[src/rtl/m_mem_arb_pkg.sv]
// Shared types and defaults for the fetch/data unified-memory arbiter.
package m_mem_arb_pkg;

    typedef enum logic [1:0] {
        IDLE   = 2'd0,
        WAIT_I = 2'd1,
        WAIT_D = 2'd2
    } state_e;

    typedef enum logic {
        OWNER_I = 1'b0,
        OWNER_D = 1'b1
    } owner_e;

    localparam int unsigned STARVE_MAX_DEFAULT = 32'd4;
    localparam int unsigned TIMEOUT_DEFAULT    = 32'd64;

    // Counter widths cover the full legal parameter ranges (1..15 and 2..255).
    localparam int unsigned STARVE_WIDTH = 32'd4;
    localparam int unsigned WDOG_WIDTH   = 32'd8;

endpackage

[src/rtl/m_arb_sat_counter.sv]
// Saturating up-counter with synchronous clear; flags when the count sits at its limit.
module m_arb_sat_counter #(
    parameter int unsigned WIDTH = 32'd4,
    parameter int unsigned LIMIT = 32'd4
) (
    input  logic i_clk,
    input  logic i_reset,
    input  logic i_clr,
    input  logic i_inc,
    output logic o_at_limit
);

    localparam logic [WIDTH-1:0] LIMIT_V = WIDTH'(LIMIT);

    logic [WIDTH-1:0] count_r;

    // Count register: clear beats increment, and the count holds once at the limit.
    always_ff @(posedge i_clk) begin
        if (i_reset) begin
            count_r <= '0;
        end else if (i_clr) begin
            count_r <= '0;
        end else if (i_inc && (count_r != LIMIT_V)) begin
            count_r <= count_r + WIDTH'(1'b1);
        end
    end

    // Limit flag decoded from the registered count.
    always_comb begin
        o_at_limit = (count_r == LIMIT_V);
    end

endmodule

[src/rtl/m_mem_arbiter.sv]
// Non-pipelined arbiter sharing one memory port between instruction fetch and load/store,
// with data priority, a fetch starvation guard and an ack watchdog.
module m_mem_arbiter
    import m_mem_arb_pkg::*;
#(
    parameter int unsigned STARVE_MAX = STARVE_MAX_DEFAULT,
    parameter int unsigned TIMEOUT    = TIMEOUT_DEFAULT
) (
    input  logic        i_clk,
    input  logic        i_reset,
    input  logic        i_if_req,
    input  logic [31:0] i_if_addr,
    output logic        o_if_gnt,
    output logic        o_if_valid,
    output logic [31:0] o_if_data,
    input  logic        i_d_req,
    input  logic        i_d_we,
    input  logic [31:0] i_d_addr,
    input  logic [31:0] i_d_wdata,
    output logic        o_d_gnt,
    output logic        o_d_valid,
    output logic [31:0] o_d_rdata,
    output logic        o_mem_req,
    output logic        o_mem_we,
    output logic [31:0] o_mem_addr,
    output logic [31:0] o_mem_wdata,
    input  logic        i_mem_ack,
    input  logic [31:0] i_mem_rdata,
    output logic        o_timeout,
    output logic        o_busy
);

    state_e      state_r;
    state_e      state_next_s;
    owner_e      owner_s;
    logic        if_gnt_s;
    logic        d_gnt_s;
    logic        complete_s;
    logic        timeout_s;
    logic        starve_at_limit_s;
    logic        starve_clr_s;
    logic        starve_inc_s;
    logic        wdog_at_limit_s;
    logic        wdog_clr_s;
    logic        wdog_inc_s;
    logic        mem_req_r;
    logic        mem_we_r;
    logic [31:0] mem_addr_r;
    logic [31:0] mem_wdata_r;
    logic        if_valid_r;
    logic [31:0] if_data_r;
    logic        d_valid_r;
    logic [31:0] d_rdata_r;
    logic        timeout_r;

    // State register.
    always_ff @(posedge i_clk) begin
        if (i_reset) begin
            state_r <= IDLE;
        end else begin
            state_r <= state_next_s;
        end
    end

    // Next-state logic.
    always_comb begin
        state_next_s = state_r;
        case (state_r)
            IDLE: begin
                if (d_gnt_s) begin
                    state_next_s = WAIT_D;
                end else if (if_gnt_s) begin
                    state_next_s = WAIT_I;
                end else begin
                    state_next_s = IDLE;
                end
            end
            WAIT_I, WAIT_D: begin
                if (complete_s || timeout_s) begin
                    state_next_s = IDLE;
                end else begin
                    state_next_s = state_r;
                end
            end
            default: begin
                state_next_s = IDLE;
            end
        endcase
    end

    // Grant decision in IDLE; ack/watchdog completion decode while waiting.
    // Grants are suppressed during reset so nothing is accepted while state is being cleared.
    always_comb begin
        if_gnt_s   = 1'b0;
        d_gnt_s    = 1'b0;
        complete_s = 1'b0;
        timeout_s  = 1'b0;
        owner_s    = OWNER_I;
        case (state_r)
            IDLE: begin
                if (i_reset) begin
                    d_gnt_s  = 1'b0;
                    if_gnt_s = 1'b0;
                end else if (i_d_req && (!i_if_req || !starve_at_limit_s)) begin
                    d_gnt_s = 1'b1;
                end else if (i_if_req) begin
                    if_gnt_s = 1'b1;
                end else begin
                    d_gnt_s  = 1'b0;
                    if_gnt_s = 1'b0;
                end
            end
            WAIT_I, WAIT_D: begin
                owner_s = (state_r == WAIT_D) ? OWNER_D : OWNER_I;
                // A same-cycle ack takes precedence over the watchdog.
                if (i_mem_ack) begin
                    complete_s = 1'b1;
                end else if (wdog_at_limit_s) begin
                    timeout_s = 1'b1;
                end else begin
                    complete_s = 1'b0;
                    timeout_s  = 1'b0;
                end
            end
            default: begin
                owner_s = OWNER_I;
            end
        endcase
    end

    // Counter controls: starvation tracks data wins over a waiting fetch.
    always_comb begin
        starve_inc_s = d_gnt_s & i_if_req;
        starve_clr_s = if_gnt_s | ((state_r == IDLE) & ~i_if_req);
        wdog_clr_s   = d_gnt_s | if_gnt_s;
        wdog_inc_s   = (state_r != IDLE);
    end

    m_arb_sat_counter #(
        .WIDTH (STARVE_WIDTH),
        .LIMIT (STARVE_MAX)
    ) u_starve_cnt (
        .i_clk      (i_clk),
        .i_reset    (i_reset),
        .i_clr      (starve_clr_s),
        .i_inc      (starve_inc_s),
        .o_at_limit (starve_at_limit_s)
    );

    // Limit is TIMEOUT-1 because the count is zero during the first waiting cycle.
    m_arb_sat_counter #(
        .WIDTH (WDOG_WIDTH),
        .LIMIT (TIMEOUT - 32'd1)
    ) u_wdog_cnt (
        .i_clk      (i_clk),
        .i_reset    (i_reset),
        .i_clr      (wdog_clr_s),
        .i_inc      (wdog_inc_s),
        .o_at_limit (wdog_at_limit_s)
    );

    // Memory-port and response registers.
    always_ff @(posedge i_clk) begin
        if (i_reset) begin
            mem_req_r   <= 1'b0;
            mem_we_r    <= 1'b0;
            mem_addr_r  <= 32'h0000_0000;
            mem_wdata_r <= 32'h0000_0000;
            if_valid_r  <= 1'b0;
            if_data_r   <= 32'h0000_0000;
            d_valid_r   <= 1'b0;
            d_rdata_r   <= 32'h0000_0000;
            timeout_r   <= 1'b0;
        end else begin
            if_valid_r <= 1'b0;
            d_valid_r  <= 1'b0;
            timeout_r  <= 1'b0;
            if (d_gnt_s) begin
                mem_req_r   <= 1'b1;
                mem_we_r    <= i_d_we;
                mem_addr_r  <= i_d_addr;
                mem_wdata_r <= i_d_wdata;
            end else if (if_gnt_s) begin
                mem_req_r   <= 1'b1;
                mem_we_r    <= 1'b0;
                mem_addr_r  <= i_if_addr;
                mem_wdata_r <= 32'h0000_0000;
            end else if (complete_s || timeout_s) begin
                mem_req_r <= 1'b0;
            end
            if (complete_s) begin
                if (owner_s == OWNER_D) begin
                    d_valid_r <= 1'b1;
                    d_rdata_r <= mem_we_r ? 32'h0000_0000 : i_mem_rdata;
                end else begin
                    if_valid_r <= 1'b1;
                    if_data_r  <= i_mem_rdata;
                end
            end else if (timeout_s) begin
                timeout_r <= 1'b1;
                if (owner_s == OWNER_D) begin
                    d_valid_r <= 1'b1;
                    d_rdata_r <= 32'h0000_0000;
                end else begin
                    if_valid_r <= 1'b1;
                    if_data_r  <= 32'h0000_0000;
                end
            end
        end
    end

    assign o_if_gnt    = if_gnt_s;
    assign o_d_gnt     = d_gnt_s;
    assign o_if_valid  = if_valid_r;
    assign o_if_data   = if_data_r;
    assign o_d_valid   = d_valid_r;
    assign o_d_rdata   = d_rdata_r;
    assign o_mem_req   = mem_req_r;
    assign o_mem_we    = mem_we_r;
    assign o_mem_addr  = mem_addr_r;
    assign o_mem_wdata = mem_wdata_r;
    assign o_timeout   = timeout_r;
    assign o_busy      = (state_r != IDLE);

endmodule

[config.mk]
export PLATFORM = asap7
export DESIGN_NAME = m_mem_arbiter
export DESIGN_NICKNAME = d
export VERILOG_FILES = /design/src/rtl/m_mem_arb_pkg.sv /design/src/rtl/m_arb_sat_counter.sv /design/src/rtl/m_mem_arbiter.sv
export SDC_FILE = /design/constraint.sdc
export NUM_CORES = 1
export LEC_CHECK = 0
export BUFFER_PORTS_ARGS = -buffer_cell BUFx2_ASAP7_75t_R
export CORE_ASPECT_RATIO = 1.4
export CORE_UTILIZATION = 50
export CORNER = TC
export CTS_BUF_LIST = BUFx2_ASAP7_75t_R
export DETAILED_ROUTE_END_ITERATION = 16
export GPL_TIMING_DRIVEN = 0
export PLACE_DENSITY = 0.82
export SLEW_MARGIN = 5
export SYNTH_ARGS = -nofsm -noshare
export SYNTH_HDL_FRONTEND = slang
export SYNTH_SLANG_ARGS = --single-unit
[constraint.sdc]
# times in ps, capacitances in fF
create_clock -name i_clk -period 820 [get_ports i_clk]
set_input_delay 41 -clock i_clk [delete_from_list [all_inputs] [get_ports i_clk]]
set_output_delay 41 -clock i_clk [all_outputs]
set_load 2 [all_outputs]
* Word-level counts from Yosys, hierarchy flattened
Index checks and enable logic that the tools add are counted.
** Storage, ports and cells
- Register bits :: 147
- Word-level logic and storage cells :: 91
- Output and inout bits :: 136
- Bits of input ports :: 134
** Cells by class
- Mux-type cells :: 43
- Reduce and logical (&&, ||, !) cells :: 18
- Equality and inequality tests :: 11
- Add/sub/neg operators :: 2
- Bitwise logic cells :: 5
** Operator list (number)
- 2-to-1 mux 32 bit :: 13
- 2-to-1 mux 1 bit :: 27
- inequality test 2 bit (second input constant) :: 5
- adder 8 x 1 -> 8 bit (second input constant) :: 1
- equality test 8 x 6 -> 1 bit (second input constant) :: 1
- inequality test 8 x 6 -> 1 bit (second input constant) :: 1
- OR reduction 2 bit :: 4
- AND reduction 3 bit :: 2
- nonzero test 2 bit :: 3
- adder 4 x 1 -> 4 bit (second input constant) :: 1
- equality test 4 x 3 -> 1 bit (second input constant) :: 1
- 2-to-1 mux 2 bit :: 2
- inequality test 4 x 3 -> 1 bit (second input constant) :: 1
- one-hot mux 2 bit (2 select lines) :: 1
- logical AND 1 bit :: 3
- nonzero test 3 bit :: 1
- bitwise AND 1 bit :: 2
- equality test 2 x 1 -> 1 bit (second input constant) :: 1
- equality test 2 bit (second input constant) :: 1
- logical NOT 1 bit :: 2
- logical NOT 2 bit :: 1
- logical OR 1 bit :: 2
- OR 1 bit :: 2
- NOT 1 bit :: 1

* Logic depth before layout (Yosys ltp)
Gate-level depths: netlist of the first run.
- Depth after elaboration :: 10
- Mapped depth :: 6
- Mapped depth without buffers :: 5

* Hierarchy
A second synthesis of the first run with hierarchy kept.
** Unflattened totals
- Cell total of the unflattened synthesis :: 711
- Area, all modules :: 93.020 sq um
** Modules (own cells, without submodules)
- m_mem_arbiter :: times used 1, seq. area each 39.366 sq um, cells an instance 636, area each 83.339 sq um
- m_arb_sat_counter (u_wdog_cnt) :: times used 1, seq. area each 2.333 sq um, cells an instance 49, area each 6.138 sq um
- m_arb_sat_counter (u_starve_cnt) :: times used 1, seq. area each 1.166 sq um, cells an instance 26, area each 3.543 sq um

* Worst setup path after synthesis of the first run
No wires, ideal clock.
- Path kind :: reg2reg
- Start point :: reg u_wdog_cnt.count_r[0]
- End point :: reg u_wdog_cnt.count_r[1]
- Setup time :: 20.3 ps
- Data arrival time :: 253.3 ps
- Data required time :: 799.7 ps
- Setup slack :: 546.4 ps
- Stages on the path, launching flop included :: 6
- Path through :: DFFHQNx1 -> OR4x1 -> OR5x1 -> BUFx3 -> NAND3x1 -> AND3x1
** On the way
- Cells in the longest elaborated chain, start to end :: 2
- Elaborated cells between the ends (all ways) :: 3
- Classes of those cells :: add/sub (1); eq/ne (1); reduce/logical (1)
** RTL lines
- start: declaration :: line m_arb_sat_counter.sv:15 : logic [WIDTH-1:0] count_r;
- start signal: assignment :: line m_arb_sat_counter.sv:24 : count_r <= count_r + WIDTH'(1'b1);
- parallel branches: the longest is 2 deep, another holds adder 8 x 1 -> 8 bit
Parallel ways; which one is timed is not known.
A chain may end at the register's enable or synchronous reset.

* Worst setup path after layout of the first run
- Start point :: reg state_r[0]
- End point :: out o_if_gnt
** On the way
- Cells in the longest elaborated chain, start to end :: 2
** RTL lines
- start: declaration :: line m_mem_arbiter.sv:33 : state_e state_r;
- start signal: assignment :: line m_mem_arbiter.sv:61 : state_r <= state_next_s;
- logical NOT 2 bit :: line m_mem_arbiter.sv:99 : case (state_r)
- 2-to-1 mux 1 bit :: line m_mem_arbiter.sv:99
- end: declaration :: line m_mem_arbiter.sv:13 : output logic o_if_gnt,
Every way passes these cells.

==> results of run 1 <==
cell usage in the layout, fill, tap and decap left out, types with 5 or more instances in the layout:
| cell type | netlist | final |
|---|---|---|
| BUFx3_ASAP7_75t_R | 7 | 7 |
| AO32x1_ASAP7_75t_R | 97 | 97 |
| AOI21x1_ASAP7_75t_R | 5 | 5 |
| AO221x1_ASAP7_75t_R | 32 | 32 |
| INVx1_ASAP7_75t_R | 151 | 151 |
| NAND2x1_ASAP7_75t_R | 5 | 5 |
| BUFx2_ASAP7_75t_R | 48 | 643 |
| AND2x2_ASAP7_75t_R | 7 | 7 |
| AND3x1_ASAP7_75t_R | 74 | 74 |
| OA21x2_ASAP7_75t_R | 8 | 8 |
| DFFHQNx1_ASAP7_75t_R | 147 | 147 |
cell usage after synthesis (all sizes together):
library cell  count
DFFHQN          147
OA211             3
AO221            32
NAND2             5
XNOR2             3
OR2               3
AO21              4
OR4               4
AND2              7
OR5               4
AO31              2
NAND3             2
NOR2              3
INV             151
AOI21             5
AO32             97
OR3               3
AND3             74
XOR2              1
AND4              4
OA21              8
BUF              55
OAI21             1
OA31              1
AND5              1
sequential cells by signal, summed over array words and instances (netlist names):
name	cells
state_r	2
o_if_data	32
o_mem_req	1
o_mem_we	1
o_d_valid	1
u_wdog_cnt.count_r	8
u_starve_cnt.count_r	4
o_mem_wdata	32
o_mem_addr	32
o_d_rdata	32
o_if_valid	1
o_timeout	1
metrics by stage:
step / area [sq um] / instances / setup slack (ps) / power (W)
finish: 132 / 1342 / 402 / 0.000457
detailed placement: 106 / 1001 / 506 / 0.000306
global route: 132 / 1342 / 388 / 0.000465
global placement: 106 / 1001 / 506 / 0.000305
floorplan: 83.2 / 620 / 546 / 0.000277
CTS: 125 / 1240 / 406 / 0.000442
path summary, 6_finish.rpt:
check,from,to,slack (ps),depth (start not counted)
worst max-delay path,state_r[0],o_if_gnt,402,6
worst min-delay path,i_d_wdata[2],o_mem_wdata[2],4,4
worst max register to register,state_r[0],o_mem_addr[27],497,7
worst min register to register,u_wdog_cnt.count_r[2],u_wdog_cnt.count_r[2],55,1
kinds of logic after synthesis:
group | count (synthesis) | share of synthesized area
buffers and inverters | 206 | 0.129
AOI/OAI and AO/OA | 153 | 0.227
and+or+nand+nor | 110 | 0.121
xor gates and xnor gates | 4 | 0.00771
DFF | 147 | 0.515
worst max-delay path, delay by kind of cell (launching register included):
kind / cells / cell delay [ps]
AND/OR/NAND/NOR: 3 / 111
flip-flops: 1 / 79
buffers and inverters: 3 / 100
routing by layer:
metal | global-route usage | routed length, um
M7 | 0 | 0
M3 | 0.282 | 1540
M5 | 0.0441 | 127
M2 | 0.251 | 819
M6 | 0 | 0
M4 | 0.0827 | 498
report_power, final:
| group | internal [W] | switching (W) | leakage (nW) |
|---|---|---|---|
| clock network | 0.0000342 | 0.0000948 | 3.38 |
| registers | 0.000224 | 0.00000393 | 32.6 |
| logic | 0.0000524 | 0.0000470 | 83.8 |
final cells by class:
class                      count  area share
buffer                        55      0.0311
clock buffer                  17     0.00938
clock inverter                15      0.0174
inverter                     151      0.0500
multi-input combinational    267       0.224
sequential                   147       0.324
tap                          112      0.0247
timing repair buffer         578       0.319
==> results.toml, run 1 <==
[power]
leakagePower_nw = 120
worst_ir_drop_vdd_mv = 1.95
power.density_cell_area_mw_per_mm2 = 3460

[final_layout]
final.fill_count = 585
register_area_sq_um = 42.9
multi_input_comb_area_sq_um = 29.6
synthToLayoutAreaGrowth_pct = 58.9
drive_gt1_frac = 0.565
n_antenna_cell = 0
nets = 1351
postLayoutCoreUtil = 0.805

[yosys]
syn_nets = 754
synth_largest_area_cell = "DFFHQNx1_ASAP7_75t_R"
syn-instance-count = 620
ys.warnings.count = 1
synth_seq_area_share = 0.515
synth_area_per_cell_sq_um = 0.134
post_synth_main_area_contributors = "DFFHQNx1_ASAP7_75t_R, AO32x1_ASAP7_75t_R, INVx1_ASAP7_75t_R"
synth.cell_area_sq_um = 83.2
ys_ff_latch = 147
yosysTopAreaCellShare = 0.515
post_synth_num_cell_types = 27

[global_routing]
grt_max_degree = 17
first_pass_grt_wire_length_um = 3890
grt_remaining_overflow = 0
grt_util_all_layers = 0.135
number_of_global_route_vias_before_repair = 8036

[placed_design]
portBuffers = 269
place_congestion = 0.590
place.detailed.hpwl_um = 1640

[floorplan]
die-area_sq_um = 223
ios = 270
rows = 56
dieWidth_um = 12.9
die_height_um = 17.3
fp.coreArea_sq_um = 164
floorplan.initialDensity = 0.507

[timing]
timing.final.crit_period_ps = 418
hold_slack_ps = 3.57
number_of_setup_violations_in_the_final_report = 0
clock-skew-final_ps = 10.0
slew_headroom = 0.765
setup_repair_after_global_routing_missed_its_margin = "no"
max_slew.worst_pin.slew_ps = 75.2
achievable-frequency_mhz = 2390
fin_setup_tns_ps = 0
timing_hold_violations_final = 0
drv_slew = 0
min_period_over_period = 0.510

[critical_path]
worstSetupPathType = "reg -> out"
worst_ep_arrival_time_ps = 377
crit_chain = "AND2x2 > BUFx2 > AND2x2 > BUFx2 > AND3x1 > BUFx2"
largest_stage_delay_on_the_critical_path_ps = 79
critPathRequiredTime_ps = 779
timing.critical_path.slowest_stage_cell = "DFFHQNx1_ASAP7_75t_R"
highest_fanout_seen_on_the_critical_path = 10
worstSetupStartpointType = "flop"
critical_path.most_common_cell = "BUFx2_ASAP7_75t_R"
cp-end-kind = "output port"

[status]
run_status = "complete, no violations"

[drt]
route.detailed.wl_per_inst_um = 2.23
detailroute.via_count = 9239
routed_wl_um = 2990
drt-initial-drc-count = 202
post_drt_via_cell_ratio = 6.88
drtPass1Iterations = 4
drc = 0
antenna_left = 0

[clock_tree]
postCtsResizedCells = 0
cts_max_level = 4
cts_sinks = 147
cts_setup_buffers = 0
worstSkewPairLatency_ps = 87
cts_max_path_buffers = 2
cts_root_buf = "BUFx2_ASAP7_75t_R"
path_clk_slew_ps = 54
cts-hold-fix-buffers = 207
cts_tree = "built"
tritoncts.num_buffers = 17

[worst_hold_path]
hp-class = "in -> reg"

[run]
timing.max_cap.violations = 0
Power figures use the tool's default switching activity.
==> run 2, diff against run 1 <==
--- a/config.mk
+++ b/config.mk
@@ -5,14 +5,15 @@
 export SDC_FILE = /design/constraint.sdc
 export NUM_CORES = 1
 export LEC_CHECK = 0
+export ABC_AREA = 1
 export BUFFER_PORTS_ARGS = -buffer_cell BUFx2_ASAP7_75t_R
 export CORE_ASPECT_RATIO = 1.4
-export CORE_UTILIZATION = 50
+export CORE_UTILIZATION = 49
 export CORNER = TC
 export CTS_BUF_LIST = BUFx2_ASAP7_75t_R
 export DETAILED_ROUTE_END_ITERATION = 16
 export GPL_TIMING_DRIVEN = 0
-export PLACE_DENSITY = 0.82
+export PLACE_DENSITY = 0.8
 export SLEW_MARGIN = 5
 export SYNTH_ARGS = -nofsm -noshare
 export SYNTH_HDL_FRONTEND = slang
==> constraint.sdc (replaced) <==
# times in ps, capacitances in fF
create_clock -name i_clk -period 336 [get_ports i_clk]
set_input_delay 16.8 -clock i_clk [delete_from_list [all_inputs] [get_ports i_clk]]
set_output_delay 16.8 -clock i_clk [all_outputs]
set_load 2 [all_outputs]
==> run 2 against run 1 <==
Critical path depth grew 2. Clock power grew 110%. Worst setup slack lost 390 ps. Combinational power grew to 4.2 times the previous value. Clock skew shrank 2.5 ps. Cell count grew 37%. Routed wire length grew 16%. Global-route usage shrank 0.66 points. Cell area grew 30%. Register-to-register slack lost 490 ps. Worst hold slack gained 3.1 ps. Non-clock buffer count grew 151. Critical path type is now reg -> reg.
==> results.toml, run 2 <==
[critical_path]
highest_fanout_seen_on_the_critical_path = 10
largest_stage_delay_on_the_critical_path_ps = 82
worstSetupPathType = "reg -> reg"
crit_family = "buffers and inverters"
critical_path.most_common_cell = "BUFx3_ASAP7_75t_R"
worst_ep_arrival_time_ps = 402
cp-end-kind = "flop"
timing.critical_path.slowest_stage_cell = "DFFHQNx2_ASAP7_75t_R"
worstSetupStartpointType = "flop"
crit_chain = "AND2x2 > OA211x2 > NOR2x1 > BUFx3 > BUFx3 > NAND2x1 > OAI21x1 > BUFx2"
critPathRequiredTime_ps = 410
critical_path.n_buffers_inverters = 3

[clock_tree]
path_clk_slew_ps = 44
tritoncts.num_buffers = 17
cts_tree = "built"
cts_max_level = 4
cts_root_buf = "BUFx2_ASAP7_75t_R"
cts_max_path_buffers = 2
cts_sinks = 147
worstSkewPairLatency_ps = 86

[timing]
hold_slack_ps = 6.66
slew_headroom = 0.728
min_period_over_period = 0.978
timing.final.crit_period_ps = 329
max_slew.worst_pin.slew_ps = 87.1
setup_repair_after_global_routing_missed_its_margin = "yes"
number_of_setup_violations_in_the_final_report = 0
achievable-frequency_mhz = 3040
timing_hold_violations_final = 0
clock-skew-final_ps = 7.55
drv_slew = 0

[floorplan]
floorplan.initialDensity = 0.496
fp.coreArea_sq_um = 227
rows = 66
die_height_um = 19.9
ios = 270
die-area_sq_um = 295
dieWidth_um = 14.8

[yosys]
ys.warnings.count = 1
synth_largest_area_cell = "DFFHQNx1_ASAP7_75t_R"
synth_area_per_cell_sq_um = 0.118
synthTopCellsByCount = "INVx1_ASAP7_75t_R, DFFHQNx1_ASAP7_75t_R, OAI21x1_ASAP7_75t_R"
yosysTopAreaCellShare = 0.381
ys_ff_latch = 147
syn_nets = 1092
yosys_most_used_dff = "DFFHQNx1_ASAP7_75t_R"
yosys.cell_count.top_type = "INVx1_ASAP7_75t_R"
synth-async-reset-ratio = 0
syn-instance-count = 958
post_synth_num_cell_types = 27
synth_seq_area_share = 0.381
post_synth_main_area_contributors = "DFFHQNx1_ASAP7_75t_R, OAI21x1_ASAP7_75t_R, INVx1_ASAP7_75t_R"
synth.cell_area_sq_um = 113

[global_routing]
number_of_global_route_vias_before_repair = 10100
grt_remaining_overflow = 0
grt_max_degree = 20
grt_util_all_layers = 0.128
first_pass_grt_wire_length_um = 4800

[placed_design]
place.detailed.hpwl_um = 1990
place_congestion = 0.578
portBuffers = 268

[power]
leakagePower_nw = 159
power.density_cell_area_mw_per_mm2 = 7430
power.share.sequential = 0.457
share_clk_of_total_power = 0.217
comb_power_share = 0.326
power.switching_fraction = 0.354
power.switching_w = 0.000452
p_int_w = 0.000825
worst_ir_drop_vdd_mv = 3.15

[final_layout]
final_cell_mix = "BUFx2_ASAP7_75t_R, INVx1_ASAP7_75t_R, DFFHQNx1_ASAP7_75t_R, OAI21x1_ASAP7_75t_R, NAND2x1_ASAP7_75t_R"
drive_gt1_frac = 0.491
n_antenna_cell = 0
nets = 1833
postLayoutCoreUtil = 0.757
layout_commonest_cell = "BUFx2_ASAP7_75t_R"
synthToLayoutAreaGrowth_pct = 52.7

[run]
timing.max_cap.violations = 0

[drt]
post_drt_via_cell_ratio = 6.00
route.detailed.wl_per_inst_um = 1.89
drt-initial-drc-count = 178
antenna_left = 0
detailroute.via_count = 11100
drc = 0
drtPass1Iterations = 4
routed_wl_um = 3480

[worst_hold_path]
hp-class = "in -> reg"

[status]
run_status = "complete, no violations"
==> run 2: changes by cell type after synthesis, moves of 32 or more <==
cell / previous run / this run
OAI21x1_ASAP7_75t_R: 1 / 137
AO32x1_ASAP7_75t_R: 97 / 0
INVx1_ASAP7_75t_R: 151 / 246
NAND2x1_ASAP7_75t_R: 5 / 83
NOR2x1_ASAP7_75t_R: 3 / 81
AOI21x1_ASAP7_75t_R: 5 / 74
AND3x1_ASAP7_75t_R: 74 / 35
NOR3x1_ASAP7_75t_R: 0 / 35
AO221x1_ASAP7_75t_R: 32 / 0
==> run 2: cell type report <==
cell class | count | area [sq um]
Sequential cell | 147 | 42.9
Multi-Input combinational cell | 499 | 53.7
Fill cell | 930 | 55.1
Clock buffer | 18 | 1.31
Tap cell | 132 | 3.85
Inverter | 250 | 11.0
Clock inverter | 14 | 1.11
Buffer | 61 | 5.25
Timing Repair Buffer | 723 | 52.9
==> run 2: path summary, 6_finish.rpt <==
path | start | end | slack [ps] | cells past startpoint
setup / recovery | state_r[0] | o_mem_addr[21] | 7 | 8
hold reg to reg | o_mem_wdata[14] | o_mem_wdata[14] | 55 | 1
hold / removal | i_if_addr[25] | o_mem_addr[25] | 7 | 7
setup reg to reg | state_r[0] | o_mem_addr[21] | 7 | 8
==> run 2: what timing repair did <==
action                                 CTS  global route
resized for setup                        6            11
endpoints found under the hold margin  143           100
hold buffers                           280           168
pin swaps                                2             1
setup buffers                            5             2
setup endpoints to repair                1            77
==> run 2: cell families (layout without fill, tap and decap cells) <==
family | Yosys count | after routing | synth area share
AOI/OAI and AO/OA | 218 | 218 | 0.225
buffers and inverters | 312 | 1066 | 0.143
DFF | 147 | 147 | 0.381
xor gates and xnor gates | 5 | 5 | 0.00712
and+or+nand+nor | 276 | 276 | 0.245
==> run 2: worst reg2reg max path, stage by stage (launching register included) <==
cell	delay, ps
DFFHQNx2_ASAP7_75t_R	82
AND2x2_ASAP7_75t_R	39
OA211x2_ASAP7_75t_R	43
NOR2x1_ASAP7_75t_R	18
BUFx3_ASAP7_75t_R	35
BUFx3_ASAP7_75t_R	41
NAND2x1_ASAP7_75t_R	23
OAI21x1_ASAP7_75t_R	14
BUFx2_ASAP7_75t_R	24
==> run 2: power by group through the flow <==
stage / logic, W / clock network, W / registers (W)
detailed placement: 0.000300 / 0 / 0.000605
finish: 0.000417 / 0.000277 / 0.000584
global route: 0.000433 / 0.000290 / 0.000585
global placement: 0.000298 / 0 / 0.000605
floorplan: 0.000208 / 0 / 0.000604
CTS: 0.000368 / 0.000276 / 0.000581
==> run 2: stage by stage <==
step / setup TNS (ps) / area (sq um) / total power [W] / std cells / setup WS [ps]
floorplan: 0 / 113 / 0.000811 / 958 / 47.8
detailed placement: 0 / 136 / 0.000906 / 1358 / 15.8
finish: 0 / 172 / 0.00128 / 1844 / 7.36
CTS: 0 / 159 / 0.00122 / 1674 / 1.88
global placement: 0 / 136 / 0.000903 / 1358 / 17.0
global route: -10.4 / 172 / 0.00131 / 1844 / -5.95
==> run 2: routing by layer <==
metal  track usage  vias to the layer above  wire [um]
M4          0.0528                      175        394
M3           0.290                      814       1900
M6               0                        0          0
M1               -                     4410          -
M5          0.0416                        0        168
M7               0                        -          0
M2           0.235                     5656       1020
==> run 3, diff against run 2 <==
--- a/config.mk
+++ b/config.mk
@@ -6,14 +6,14 @@
 export NUM_CORES = 1
 export LEC_CHECK = 0
 export ABC_AREA = 1
-export BUFFER_PORTS_ARGS = -buffer_cell BUFx2_ASAP7_75t_R
 export CORE_ASPECT_RATIO = 1.4
-export CORE_UTILIZATION = 49
+export CORE_UTILIZATION = 50
 export CORNER = TC
 export CTS_BUF_LIST = BUFx2_ASAP7_75t_R
 export DETAILED_ROUTE_END_ITERATION = 16
+export DONT_BUFFER_PORTS = 1
 export GPL_TIMING_DRIVEN = 0
-export PLACE_DENSITY = 0.8
+export PLACE_DENSITY = 0.7
 export SLEW_MARGIN = 5
 export SYNTH_ARGS = -nofsm -noshare
 export SYNTH_HDL_FRONTEND = slang
==> run 3 against run 2 <==
The flow now finishes with violations (hold timing). Utilization decreased by 5.3 points. Register-to-register slack improved by 4 ps. Sequential cell count unchanged. Sequential share of layout area increased by 2.5 points. Via count decreased by 11%. Cell area decreased by 9.2%. First-iteration DRC count decreased by 32%. Count of clock-buffer cells in the layout increased by 1. Critical path depth increased by 2. Worst setup slack improved by 4.0 ps. Non-clock buffer count decreased by 213. Total power decreased by 7.1%. Largest power group unchanged.
==> results.toml, run 3 (synthesis results as in run 2) <==
[global_routing]
number_of_global_route_vias_before_repair = 8358
grt_remaining_overflow = 0
grt_util_all_layers = 0.106
first_pass_grt_wire_length_um = 3950
grt_max_degree = 17

[critical_path]
critical_path.most_common_cell = "BUFx2_ASAP7_75t_R"
crit_chain = "INVx2 > NAND2x2 > AO21x2 > INVx2 > BUFx2 > AND3x1 > BUFx2 > INVx1 > BUFx2 > AOI21x1"
r2r_end = "o_if_data[12]"
r2r.worst_path.cells = 10
cp-end-kind = "flop"
worstSetupPathType = "reg -> reg"
critPathRequiredTime_ps = 405
worst_ep_arrival_time_ps = 394
critical_path.reg2reg.startpoint = "state_r[1]"
worstSetupStartpointType = "flop"
highest_fanout_seen_on_the_critical_path = 10
timing.critical_path.slowest_stage_cell = "DFFHQNx2_ASAP7_75t_R"
reg2reg_slack_ps = 11
largest_stage_delay_on_the_critical_path_ps = 79

[clock_tree]
path_clk_slew_ps = 41
cts_root_buf = "BUFx2_ASAP7_75t_R"
cts_tree = "built"
tritoncts.num_buffers = 17
cts_max_path_buffers = 2
cts_sinks = 147
cts_max_level = 4
worstSkewPairLatency_ps = 84

[drt]
detailroute.via_count = 9835
top_signal_layer_used = "M5"
route.layer.m2.wl_um = 860
post_drt_via_cell_ratio = 6.04
route.detailed.wl_per_inst_um = 1.83
dr_wl_m3_um = 1560
antenna_left = 0
drt-initial-drc-count = 121
detailroute.wirelength.m4_um = 391
drc = 0
drtPass1Iterations = 4
routed_wl_um = 2980

[timing]
max_slew.worst_pin.slew_ps = 79.2
timing.final.crit_period_ps = 325
min_period_over_period = 0.966
final.setup.worst_slack_ps = 11.4
number_of_setup_violations_in_the_final_report = 0
slew_headroom = 0.752
drv_slew = 0
achievable-frequency_mhz = 3080
timing_hold_violations_final = 64
clock-skew-final_ps = 6.68
hold_slack_ps = -38.3

[final_layout]
stdcell_area_sq_um = 156
layout_commonest_cell = "BUFx2_ASAP7_75t_R"
final_cell_mix = "BUFx2_ASAP7_75t_R, INVx1_ASAP7_75t_R, DFFHQNx1_ASAP7_75t_R, OAI21x1_ASAP7_75t_R, NAND2x1_ASAP7_75t_R"
drive_gt1_frac = 0.418
nets = 1620
synthToLayoutAreaGrowth_pct = 38.7
n_antenna_cell = 0
final.fill_count = 1002

[placed_design]
postPlaceCellArea_sq_um = 116
place.detailed.hpwl_um = 1860
place_worst_setup_slack_ps = 11.4
place_congestion = 0.573
portBuffers = 0

[floorplan]
ios = 270
die-area_sq_um = 290
dieWidth_um = 14.7
fp.coreArea_sq_um = 222
die_height_um = 19.8
rows = 65
floorplan.initialDensity = 0.508

[power]
power.density_cell_area_mw_per_mm2 = 7600
worst_ir_drop_vdd_mv = 2.86
leakagePower_nw = 141
total_power_consumption_of_the_routed_design_w = 0.00119

[worst_hold_path]
worstHoldPathCells = 4
hold_path_startpoint = "i_d_addr[26]"
min_to = "o_mem_addr[26]"
hp-class = "in -> reg"

[status]
run_status = "complete, but fails checks"
violations = "hold timing"

[run]
timing.max_cap.violations = 0
## run 3: cell count changes in the layout (fill, tap and decap cells not counted)
cell	delta
BUFx2_ASAP7_75t_R	-210
BUFx3_ASAP7_75t_R	-3
BUFx4f_ASAP7_75t_R	+1
INVx3_ASAP7_75t_R	-1
INVx4_ASAP7_75t_R	+1
INVx5_ASAP7_75t_R	-2
INVx6_ASAP7_75t_R	-1
## run 3: how the worst max path moves through the flow
stage                             from       endpoint
2_1_floorplan               state_r[1]  o_d_rdata[15]
3_3_place_gp                state_r[1]   o_if_data[2]
3_5_place_dp                state_r[1]   o_if_data[0]
4_1_cts        u_starve_cnt.count_r[1]        o_d_gnt
5_1_grt        u_starve_cnt.count_r[1]        o_d_gnt
6_report                    state_r[1]  o_if_data[12]
## run 3: timing repair
item | 4_1_cts | 5_1_grt
endpoints found under the hold margin | 144 | 134
hold buffers | 227 | 272
cloned | 0 | 0
setup buffers | 4 | 6
pin swaps | 2 | 2
resized for setup | 6 | 3
endpoints found under the setup margin | 1 | 30
## run 3: worst max-delay path, delay by kind of cell, from the launching register on
kind / cells / cell delay, ps
AO/OA/AOI/OAI: 2 / 51
flip-flops: 1 / 79
AND/OR/NAND/NOR: 2 / 52
buffers and inverters: 6 / 126
## run 3: metrics by stage
step	util	TNS [ps]	instances
6_report	0.704	0	1627
5_1_grt	0.704	-1.48	1627
4_1_cts	0.612	0	1349
3_5_place_dp	0.525	0	1088
3_3_place_gp	0.525	0	1088
2_1_floorplan	-	0	958
## run 3: layer usage
metal,GRT usage,vias to the layer above
M4,0.0553,173
M2,0.190,5028
M5,0.0395,0
M1,-,3982
M7,0,-
M3,0.231,652
M6,0,0
## run 3: where the power goes
group          total, W  internal [W]  leakage (nW)  switching (W)
registers      0.000582      0.000566          32.9      0.0000163
clock network  0.000259     0.0000692          2.17       0.000190
logic          0.000345      0.000140           106       0.000205
total           0.00119      0.000775           141       0.000412
## run 3: area by class of cell
class / count / area (sq um) / area share
inverter: 250 / 11.0 / 0.0705
timing repair buffer: 509 / 37.3 / 0.239
clock inverter: 11 / 0.816 / 0.00523
clock buffer: 19 / 1.39 / 0.00887
tap: 130 / 3.79 / 0.0243
multi-input combinational: 499 / 53.7 / 0.344
buffer: 62 / 5.35 / 0.0343
sequential: 147 / 42.9 / 0.275
